File: src/rtl/cpu_control_fsm.sv
// Multi-cycle instruction sequencer: walks each opcode through FETCH/DECODE/EXEC/MEM/WB,
// drives datapath strobes, owns the memory handshake with timeout, and counts retirements.
module cpu_control_fsm #(
    parameter int OPCODE_W    = 6,
    parameter int ALUOP_W     = 2,
    parameter int MEM_TIMEOUT = 16,
    parameter int RETIRE_W    = 32
) (
    input  logic                clk,
    input  logic                rst_n,
    input  logic [OPCODE_W-1:0] opcode,
    input  logic                mem_ready,
    output logic                mem_req,
    output logic                ir_write,
    output logic                pc_write,
    output logic [ALUOP_W-1:0]  aluOP,
    output logic                regWrite,
    output logic                regDestination,
    output logic                aluSource,
    output logic                Branch,
    output logic                memWrite,
    output logic                memToReg,
    output logic                jump,
    output logic                jal,
    output logic                jr,
    output logic                illegal_op,
    output logic                bus_error,
    output logic                halted,
    output logic [RETIRE_W-1:0] retired_cnt
);

    localparam int WAIT_W = (MEM_TIMEOUT > 1) ? $clog2(MEM_TIMEOUT + 1) : 1;

    localparam logic [OPCODE_W-1:0] OP_R    = OPCODE_W'(0);
    localparam logic [OPCODE_W-1:0] OP_BEQ  = OPCODE_W'(1);
    localparam logic [OPCODE_W-1:0] OP_LW   = OPCODE_W'(2);
    localparam logic [OPCODE_W-1:0] OP_SW   = OPCODE_W'(3);
    localparam logic [OPCODE_W-1:0] OP_ADDI = OPCODE_W'(4);
    localparam logic [OPCODE_W-1:0] OP_SLTI = OPCODE_W'(7);
    localparam logic [OPCODE_W-1:0] OP_XORI = OPCODE_W'(6);
    localparam logic [OPCODE_W-1:0] OP_J    = OPCODE_W'(8);
    localparam logic [OPCODE_W-1:0] OP_JAL  = OPCODE_W'(9);
    localparam logic [OPCODE_W-1:0] OP_JR   = OPCODE_W'(10);

    typedef enum logic [2:0] {
        S_FETCH, S_DECODE, S_EXEC, S_MEM, S_WB, S_HALT
    } state_t;

    typedef struct packed {
        logic               mem_req;
        logic               ir_write;
        logic               pc_write;
        logic [ALUOP_W-1:0] aluop;
        logic               reg_write;
        logic               reg_dst;
        logic               alu_src;
        logic               branch;
        logic               mem_write;
        logic               mem_to_reg;
        logic               jump;
        logic               jal;
        logic               jr;
        logic               illegal_op;
        logic               bus_error;
        logic               halted;
    } ctl_t;

    state_t                state;
    logic [OPCODE_W-1:0]   op_q;
    logic [WAIT_W-1:0]     wait_cnt;
    logic [RETIRE_W-1:0]   retired_q;
    logic                  bus_error_q;
    ctl_t                  ctl;

    logic is_legal, is_jump, mem_wait, timeout_hit, retire;

    assign is_legal    = (op_q <= OP_JR);
    assign is_jump     = (op_q == OP_J) || (op_q == OP_JAL) || (op_q == OP_JR);
    assign mem_wait    = ((state == S_FETCH) || (state == S_MEM)) && !mem_ready;
    // Timeout fires on the waiting cycle that would bring the count up to the limit.
    assign timeout_hit = (MEM_TIMEOUT != 0) && mem_wait && (int'(wait_cnt) + 1 == MEM_TIMEOUT);
    assign retire      = ((state == S_DECODE) && is_jump)
                       || ((state == S_EXEC) && (op_q == OP_BEQ))
                       || ((state == S_MEM) && (op_q == OP_SW) && mem_ready)
                       || (state == S_WB);

    always_ff @(posedge clk) begin
        // NOTE: all state here uses non-blocking assignments so every register samples pre-edge values.
        if (!rst_n) begin
            state       <= S_FETCH;
            op_q        <= '0;
            wait_cnt    <= '0;
            retired_q   <= '0;
            bus_error_q <= 1'b0;
        end else begin
            wait_cnt <= (mem_wait && MEM_TIMEOUT != 0) ? wait_cnt + WAIT_W'(1) : '0;
            if (retire) retired_q <= retired_q + RETIRE_W'(1);

            case (state)
                S_FETCH: begin
                    if (mem_ready) begin
                        op_q  <= opcode;
                        state <= S_DECODE;
                    end else if (timeout_hit) begin
                        state       <= S_HALT;
                        bus_error_q <= 1'b1;
                    end
                end
                S_DECODE: state <= (!is_legal || is_jump) ? S_FETCH : S_EXEC;
                S_EXEC: begin
                    if (op_q == OP_BEQ)                         state <= S_FETCH;
                    else if ((op_q == OP_LW) || (op_q == OP_SW)) state <= S_MEM;
                    else                                        state <= S_WB;
                end
                S_MEM: begin
                    if (mem_ready) begin
                        state <= (op_q == OP_SW) ? S_FETCH : S_WB;
                    end else if (timeout_hit) begin
                        state       <= S_HALT;
                        bus_error_q <= 1'b1;
                    end
                end
                S_WB:    state <= S_FETCH;
                S_HALT:  state <= S_HALT;
                default: state <= S_FETCH;
            endcase
        end
    end

    always_comb begin
        // NOTE: default every field first so no branch of the case can infer a latch.
        ctl           = '0;
        ctl.bus_error = bus_error_q;
        case (state)
            S_FETCH: begin
                ctl.mem_req  = 1'b1;
                ctl.ir_write = mem_ready;
                ctl.pc_write = mem_ready;
            end
            S_DECODE: begin
                ctl.jump       = (op_q == OP_J) || (op_q == OP_JAL);
                ctl.jal        = (op_q == OP_JAL);
                ctl.reg_write  = (op_q == OP_JAL);
                ctl.jr         = (op_q == OP_JR);
                ctl.illegal_op = !is_legal;
            end
            S_EXEC: begin
                ctl.alu_src = (op_q >= OP_LW) && (op_q <= OP_SLTI);
                ctl.branch  = (op_q == OP_BEQ);
                if ((op_q == OP_LW) || (op_q == OP_SW) || (op_q == OP_ADDI)) ctl.aluop = ALUOP_W'(0);
                else if (op_q == OP_BEQ)                                     ctl.aluop = ALUOP_W'(1);
                else                                                         ctl.aluop = ALUOP_W'(2);
            end
            S_MEM: begin
                ctl.mem_req   = 1'b1;
                ctl.mem_write = (op_q == OP_SW);
            end
            S_WB: begin
                ctl.reg_write  = 1'b1;
                ctl.reg_dst    = (op_q == OP_R) || (op_q == OP_XORI);
                ctl.mem_to_reg = (op_q == OP_LW);
            end
            S_HALT:  ctl.halted = 1'b1;
            default: ;
        endcase
    end

    // Outputs are forced low for as long as reset is held, not just after the reset edge.
    assign {mem_req, ir_write, pc_write, aluOP, regWrite, regDestination, aluSource, Branch,
            memWrite, memToReg, jump, jal, jr, illegal_op, bus_error, halted} = rst_n ? ctl : '0;
    assign retired_cnt = rst_n ? retired_q : '0;

endmodule

File: config.mk
export PLATFORM = ihp-sg13g2
export DESIGN_NAME = cpu_control_fsm
export DESIGN_NICKNAME = d
export VERILOG_FILES = /design/src/rtl/cpu_control_fsm.sv
export SDC_FILE = /design/constraint.sdc
export NUM_CORES = 1
export LEC_CHECK = 0
export BUFFER_PORTS_ARGS = -buffer_cell sg13g2_buf_4
export CAP_MARGIN = 15
export CORE_MARGIN = 30
export CORE_UTILIZATION = 57
export DETAILED_ROUTE_END_ITERATION = 12
export PLACE_DENSITY = 0.8
export SKIP_CTS_REPAIR_TIMING = 1
export SYNTH_ARGS = -nofsm -noshare
export SYNTH_HDL_FRONTEND = slang
export SYNTH_SLANG_ARGS = --single-unit
export TNS_END_PERCENT = 30
File: constraint.sdc
create_clock -name clk -period 1.9 [get_ports clk]
set_clock_uncertainty 0.1 [all_clocks]
set_input_delay 0.095 -clock clk [delete_from_list [all_inputs] [get_ports clk]]
set_output_delay 0.095 -clock clk [all_outputs]
set_load 0.03 [all_outputs]
==> results.md, run 1 <==
- Outcome: finished, final reports clean
- Reg2Reg Depth: 6
- Slowest cell delay on critical path: 0.33 ns
- Least-Margin Pin Slew: 0.407 ns
- Crit path kind: flip-flop to flip-flop
- F_max: 609 MHz
- Lkg Pwr: 192 nW
- Dominant synthesized flop cell: dfrbpq_1
- Worst EP required: 1.91 ns
- Drt drc: 0
- Most frequent CP cell: nand4_1
- Mapped Cells: 348
- Worst Hold Class: input pin to flip-flop
- Multi-input logic area: 2750 µm²
- Worst R2R Setup Slack: 0.26 ns
- Endpoints failing hold: 0
- TNS Setup: 0 ns
- Top Ports: 58
- Clock Path Buffers: 2
- Seq cells post-synth: 47
- Die area: 24700 µm²
- Most frequent cells in the layout: 66 x buf_4, 52 x nor2_1, 47 x dfrbpq_1, 47 x tiehi, 38 x a21oi_1
- Total wire length: 11000 µm
- Pint: 1.59 mW
- Yosys synthesis warning count: 1
- Worst skew pair latency: 0.22 ns
- Sequential power share: 71.5%
- Port Buffer Count: 57
- Share of cells above drive strength 1: 14.8%
- Synth cell types: 30
- Largest net degree at the start of global routing: 9
- Die Wd: 157 µm
- Worst r2r src: retired_q[9]
- Switching portion of total power: 16.8%
- ANT nets after route: 0
- Via count: 2682
- # Taps: 0
- Worst path depth: 6
- Avg Cell Area, Syn: 15.5 µm²
- Arrival @ worst endpoint: 1.65 ns
- DR WL/cell: 24.0 µm
- Unrepaired setup endpoints after global routing: no
- Total global-route track usage: 6.11%
- CP max-delay cell: nor4_2
- Critical Path Source: retired_q[9]
- Post-DP HPWL: 9010 µm
- Logic pwr share: 8.1%
- Worst r2r dst: retired_q[25]
- First-pass GRT wire length: 17000 µm
- CP delay by family, top: simple AND/OR/NAND/NOR gates
- CP max FO: 8
- Slew headroom: 83.8%
- Fin crit period: 1.64 ns
- NetSw: 321 µW
- Clk sink count: 47
- Most common cell after layout, fill and taps aside: buf_4
- H-tree Lvls: 3
- Pre-antenna DRT Iters: 4
- Via density: 5.83
- Pins over their fanout limit: 0
- Peak VDD IR: 2720 µV
- Die Ht: 157 µm
- Initial Util: 58.9%
- Maxcap violations: 0
- Final WS setup: 0.258 ns
- Ant. Diodes: 0
- CP Cell Sequence: nand4_1 > nor4_2 > buf_1 > nand4_1 > a21oi_1 > mux2_1
- Clock power frac: 20.4%
- Register area share after synthesis: 42.7%
- Setup crit end: retired_q[25]
- Site Rows: 25
- Max Slew Vio Count: 0
- Core ar.: 9160 µm²
- Fillers: 462
- Setup-failing EPs final: 0
- Mapped Area: 5390 µm²
- Power density cells: 290 nW/µm²
- Initial antenna violation count: 0
- Placer Congestion: 0.505
- Initial DRC Count: 139
- CTS clk-pin slew, worst paths: 0.05 ns
- Dpl ws: 0.281 ns
- Worst path bufs/invs: 1
- TritonCTS clock tree: done
- Clock Tree Root: buf_4
- Total grt overflow: 0
- Storage element area: 2300 µm²
- Type of destination of the critical path: flip-flop
- Vias in the first global route: 2652
- CTS buffer count: 9
- Fin crit share: 86.4%
- Nets@finish: 470
- Synthesis-to-layout area growth: 22.3%
- CP Launch Type: flip-flop
power groups by stage:
stage	Sequential, mW	Clock [mW]	Combinational [mW]
4_1_cts	1.37	0.403	0.153
3_3_place_gp	1.39	0	0.149
6_report	1.37	0.389	0.155
5_1_grt	1.37	0.438	0.172
3_5_place_dp	1.39	0	0.152
2_1_floorplan	1.38	0	0.117
worst min path at each step:
stage	cells past startpoint	start	endpoint
after CTS	2	rst_n	op_q[2]
final	3	opcode[5]	op_q[5]
after floorplan	3	mem_ready	state[1]
after global routing	3	opcode[2]	op_q[2]
after global placement	2	rst_n	op_q[5]
after detailed placement	2	rst_n	op_q[2]
per-stage QoR:
step	hold slack, ns	utilization, %	power (mW)	cells	area [µm²]
2_1_floorplan	0.150	-	1.50	394	5730
3_3_place_gp	0.173	70.3	1.54	449	6440
3_5_place_dp	0.175	70.3	1.54	449	6440
4_1_cts	-0.0681	71.8	1.92	459	6580
5_1_grt	0.00547	72.0	1.98	460	6590
6_report	0.0329	72.0	1.91	460	6590
area by class of cell:
type                    count  share of cell area (%)
clock buffers               9                    1.98
clock inverters             1                  0.0826
inverters                   9                   0.743
multi-input cells         265                    41.7
flip-flops and latches     47                    34.9
tie cells                  47                    5.17
repair buffers             82                    15.4
Yosys cell counts (all sizes together) (3+ instances only):
master | number | area share (%)
and4 | 5 | 1.3
xor2 | 4 | 1.1
nand3 | 14 | 2.4
a21oi | 38 | 6.4
nand4 | 14 | 2.8
nor4 | 3 | 0.81
o21ai | 9 | 1.5
nor2 | 52 | 7.0
nand2 | 21 | 2.8
and2 | 37 | 6.2
dfrbpq | 47 | 43
inv | 9 | 0.91
mux2 | 36 | 12
nor2b | 6 | 1.0
and3 | 6 | 1.4
nor3 | 6 | 1.1
nand2b | 5 | 0.84
buf | 26 | 5.3
per-layer routing:
layer	wire length [µm]	vias to the layer above	part of all wire, %	GRT usage (%)
Metal1	-	1404	-	-
Metal2	5920	1208	54	16.0
Metal3	4680	70	42	9.09
Metal4	426	0	3.9	0.0929
Metal5	0	-	0	0
cell families (layout without fill, tap and decap cells):
group                     after synthesis  count (layout)  share of synthesized area, %
xor gates and xnor gates                6               6                          1.62
muxes                                  36              36                          12.1
buffers and inverters                  35             101                          6.22
and+or+nand+nor                       173             173                          28.6
other                                   1              47                         0.135
AOI/OAI and AO/OA                      50              50                          8.58
DFF                                    47              47                          42.7
registers in the layout (all words and copies together) (netlist names):
register     flops
retired_q       32
op_q             6
wait_cnt         5
state            3
bus_error_q      1
worst register-to-register path, stage delays in order, from the launching register on:
cell and delay, ns:
dfrbpq_1 0.22, nand4_1 0.22, nor4_2 0.33, buf_1 0.23
nand4_1 0.14, a21oi_1 0.11, mux2_1 0.18
(Power assumes the default switching activity.)
==> run 2: changes to the inputs <==
- CORE_UTILIZATION: 57 -> 40
- GPL_TIMING_DRIVEN: not set -> 0
- PLACE_DENSITY: 0.8 -> 0.59
- clock period: 1.9 -> 1.6 ns (I/O delays scaled with it)
==> results.md, run 2 (synthesis gave the netlist of run 1 again) <==
- Outcome: finished, final reports clean
- Initial antenna violation count: 0
- DP Cell Count: 469
- CTS buffer count: 9
- Endpoints failing hold: 0
- Max Slew Vio Count: 0
- Crit path kind: flip-flop to flip-flop
- Vias in the first global route: 2771
- Most common cell after layout, fill and taps aside: buf_4
- Total wire length: 11700 µm
- Clock Path Buffers: 2
- F_max: 650 MHz
- Clk sink count: 47
- # Taps: 0
- Ant. Diodes: 0
- First-pass GRT wire length: 18000 µm
- CP Launch Type: flip-flop
- Largest net degree at the start of global routing: 9
- Via density: 5.44
- Metal4 Wirelength: 100 µm
- Pins over their fanout limit: 0
- Die Ht: 176 µm
- Slew headroom: 91.2%
- Placer Congestion: 0.526
- Peak VDD IR: 3460 µV
- Post-DP HPWL: 9190 µm
- Max FFs per register: 32
- Worst skew pair latency: 0.24 ns
- Metal2 wire length: 6600 µm
- Total global-route track usage: 5.08%
- Final Non-Filler Cells: 490
- Fin crit share: 96.1%
- Port Buffer Count: 57
- Core ar.: 13100 µm²
- Pre-antenna DRT Iters: 4
- Type of destination of the critical path: flip-flop
- Fin crit period: 1.54 ns
- Total grt overflow: 0
- Die Wd: 176 µm
- Via count: 2664
- Nets@finish: 500
- Worst EP required: 1.62 ns
- Drt drc: 0
- CP max FO: 8
- Most frequent cells in the layout: 76 x buf_4, 50 x nor2_1, 47 x tiehi, 45 x dfrbpq_1, 37 x and2_1
- Die area: 31000 µm²
- H-tree Lvls: 3
- Fillers: 757
- Total power: 2.32 mW
- Setup-failing EPs final: 0
- ANT nets after route: 0
- Biggest register: retired_q
- Worst Hold Class: input pin to flip-flop
- Maxcap violations: 0
- Biggest regs: retired_q x32, op_q x6, wait_cnt x5
- Synthesis-to-layout area growth: 32.6%
- Initial Util: 41.1%
- Power density cells: 324 nW/µm²
- Lkg Pwr: 414 nW
- Initial DRC Count: 158
- TritonCTS clock tree: done
- Site Rows: 30
- CTS clk-pin slew, worst paths: 0.05 ns
- Least-Margin Pin Slew: 0.222 ns
- Clock Tree Root: buf_4
- Metal3 wire len: 4990 µm
- Top Ports: 58
- Arrival @ worst endpoint: 1.56 ns
- DR WL/cell: 23.9 µm
- Share of cells above drive strength 1: 22.7%
## run 2: cell types whose count changed in the layout (fill, tap and decap cells not counted), moves of 3 or more
cell / before / now
dlygate4sd3_1: 1 / 4
a21oi_2: 0 / 12
buf_4: 66 / 76
buf_8: 0 / 9
buf_2: 0 / 6
a21oi_1: 38 / 26
## run 2: area by class of cell
class                   instances  area (µm²)  area share, %
tie cells                      47         341           4.77
clock buffers                   9         131           1.83
flip-flops and latches         47        2310           32.3
clock inverters                 1        5.44         0.0761
repair buffers                 87        1200           16.8
multi-input cells             265        2830           39.5
inverters                       9        49.0          0.685
plain buffers                  25         294           4.11
## run 2: power breakdown
part	switching (mW)	internal, mW
clock network	0.262	0.209
registers	0.0122	1.61
logic	0.122	0.0996
total	0.397	1.92
## run 2: per-stage QoR
stage               utilization [%]  cell area (µm²)  setup TNS (ns)  setup slack, ns  hold WS, ns
floorplan                         -             5730               0            0.259        0.135
global placement               50.0             6550               0           0.0549        0.185
detailed placement             51.0             6680           -3.08           -0.224        0.200
CTS                            52.0             6820           -3.60           -0.245      0.00180
global route                   54.5             7150         -0.0204          -0.0117     0.000355
finish                         54.5             7150               0           0.0618      0.00359
## run 2: worst paths after layout
| path | startpoint | endpoint | slack, ns | depth (start not counted) |
|---|---|---|---|---|
| setup / recovery | op_q[1] | retired_q[15] | 0.06 | 10 |
| setup reg to reg | op_q[1] | retired_q[15] | 0.06 | 10 |
| hold / removal | rst_n | op_q[0] | 0.004 | 3 |
| hold reg to reg | wait_cnt[4] | wait_cnt[4] | 0.21 | 2 |
## run 2: worst max-delay path, cell delays in order, from the launching register on
cell and delay, ns:
dfrbpq_2 0.19, buf_8 0.07, buf_4 0.11, and3_1 0.13, a22oi_1 0.09, or4_1 0.20, buf_8 0.10, buf_4 0.08
buf_8 0.09, a21oi_1 0.09, mux2_1 0.17
## run 2: routing by layer
metal,global-route usage [%],share of wire [%],up-vias
Metal4,0,0.86,0
Metal1,-,-,1465
Metal5,0,0,-
Metal3,7.62,43,33
Metal2,13.4,56,1166
==> run 3: changes to the inputs <==
- CORE_UTILIZATION: 40 -> 50
- PLACE_DENSITY: 0.59 -> 0.71
==> results.md, run 3 (synthesis gave the netlist of run 1 again) <==
- Outcome: finished, final reports clean
- Total grt overflow: 0
- Die Wd: 164 µm
- Ant. Diodes: 0
- Initial Util: 51.2%
- Max FFs per register: 32
- Core ar.: 10500 µm²
- Maxcap violations: 0
- Biggest register: retired_q
- CTS clk-pin slew, worst paths: 0.05 ns
- Top Ports: 58
- CTS buffer count: 9
- Worst R2R Setup Slack: 0.06 ns
- DR WL/cell: 24.1 µm
- Post-DP HPWL: 9190 µm
- First-pass GRT wire length: 17700 µm
- Initial antenna violation count: 0
- Fin crit share: 96.3%
- DP Cell Count: 469
- Final Non-Filler Cells: 492
- Power density cells: 326 nW/µm²
- Crit path kind: flip-flop to flip-flop
- Arrival @ worst endpoint: 1.56 ns
- Worst path bufs/invs: 4
- Pins over their fanout limit: 0
- Most frequent cells in the layout: 78 x buf_4, 50 x nor2_1, 47 x tiehi, 46 x dfrbpq_1, 37 x and2_1
- Most common cell after layout, fill and taps aside: buf_4
- Setup-failing EPs final: 0
- Slew headroom: 90.0%
- Total global-route track usage: 5.83%
- Fillers: 545
- ANT nets after route: 0
- Storage element area: 2300 µm²
- Vias in the first global route: 2718
- TritonCTS clock tree: done
- CP max-delay cell: dfrbpq_1
- Synthesis-to-layout area growth: 32.4%
- Type of destination of the critical path: flip-flop
- Most frequent CP cell: buf_4
- Clk sink count: 47
- Pre-antenna DRT Iters: 4
- Clock Path Buffers: 2
- Largest net degree at the start of global routing: 9
- Drt drc: 0
- CP Cell Sequence: buf_8 > buf_4 > nor2b_2 > nand4_1 > a21o_2 > buf_4 > buf_4 > a21oi_1 > mux2_1
- CP delay by family, top: buffers and inverters
- # Taps: 0
- Share of cells above drive strength 1: 22.4%
- Total power: 2.32 mW
- Endpoints failing hold: 0
- Slowest cell delay on critical path: 0.20 ns
- Site Rows: 27
- Clock Tree Root: buf_4
- Post-route design area: 7140 µm²
- Biggest regs: retired_q x32, op_q x6, wait_cnt x5
- Post-route core utilization: 67.8%
- Lkg Pwr: 255 nW
- Peak VDD IR: 3900 µV
- Worst EP required: 1.62 ns
- Unrepaired setup endpoints after global routing: yes
- Max Slew Vio Count: 0
- Nets@finish: 502
- Via count: 2722
- Worst Hold Class: input pin to flip-flop
- Die Ht: 164 µm
- Least-Margin Pin Slew: 0.251 ns
- Total wire length: 11800 µm
- Port Buffer Count: 57
- Via density: 5.53
- Fin crit period: 1.54 ns
- F_max: 649 MHz
- Initial DRC Count: 167
- Worst skew pair latency: 0.23 ns
- TNS Setup: 0 ns
- Multi-input logic area: 2830 µm²
- CP Launch Type: flip-flop
- CP max FO: 8
- Die area: 26800 µm²
- Placed inst area: 6680 µm²
- H-tree Lvls: 3
- Placer Congestion: 0.515
==> run 3: cell type report <==
| type | instances | share of cell area, % |
|---|---|---|
| Buffer | 25 | 4.02 |
| Clock buffer | 9 | 1.83 |
| Clock inverter | 1 | 0.0762 |
| Inverter | 9 | 0.686 |
| Multi-Input combinational cell | 265 | 39.7 |
| Sequential cell | 47 | 32.3 |
| Tie cell | 47 | 4.78 |
| Timing Repair Buffer | 89 | 16.6 |
==> run 3: tightest hold or removal path, cell delays in order <==
cell and delay, ns:
buf_4 0.06, mux2_1 0.10, and2_1 0.07
==> run 3: routing by layer <==
| layer | part of all wire (%) | global-route usage [%] | wire length (µm) |
|---|---|---|---|
| Metal2 | 58 | 15.5 | 6870 |
| Metal3 | 41 | 8.55 | 4820 |
| Metal4 | 1.3 | 0 | 153 |
| Metal5 | 0 | 0 | 0 |
==> run 3: power breakdown <==
| group | switching (mW) | internal [mW] |
|---|---|---|
| sequential | 0.0129 | 1.61 |
| clock | 0.265 | 0.209 |
| combinational | 0.127 | 0.101 |
==> run 3: path summary, 6_finish.rpt <==
| path | from | depth (start not counted) | to |
|---|---|---|---|
| worst max-delay path | state[1] | 9 | retired_q[29] |
| worst min-delay path | opcode[1] | 3 | op_q[1] |
| worst max register to register | state[1] | 9 | retired_q[29] |
| worst min register to register | bus_error_q | 2 | bus_error_q |
==> run 3: stage by stage <==
step	hold slack [ns]	setup WS, ns
final	0.00555	0.0595
after global routing	0.00351	-0.0249
after CTS	-0.00710	-0.246
after detailed placement	0.192	-0.231
after global placement	0.184	0.0723
after floorplan	0.135	0.259
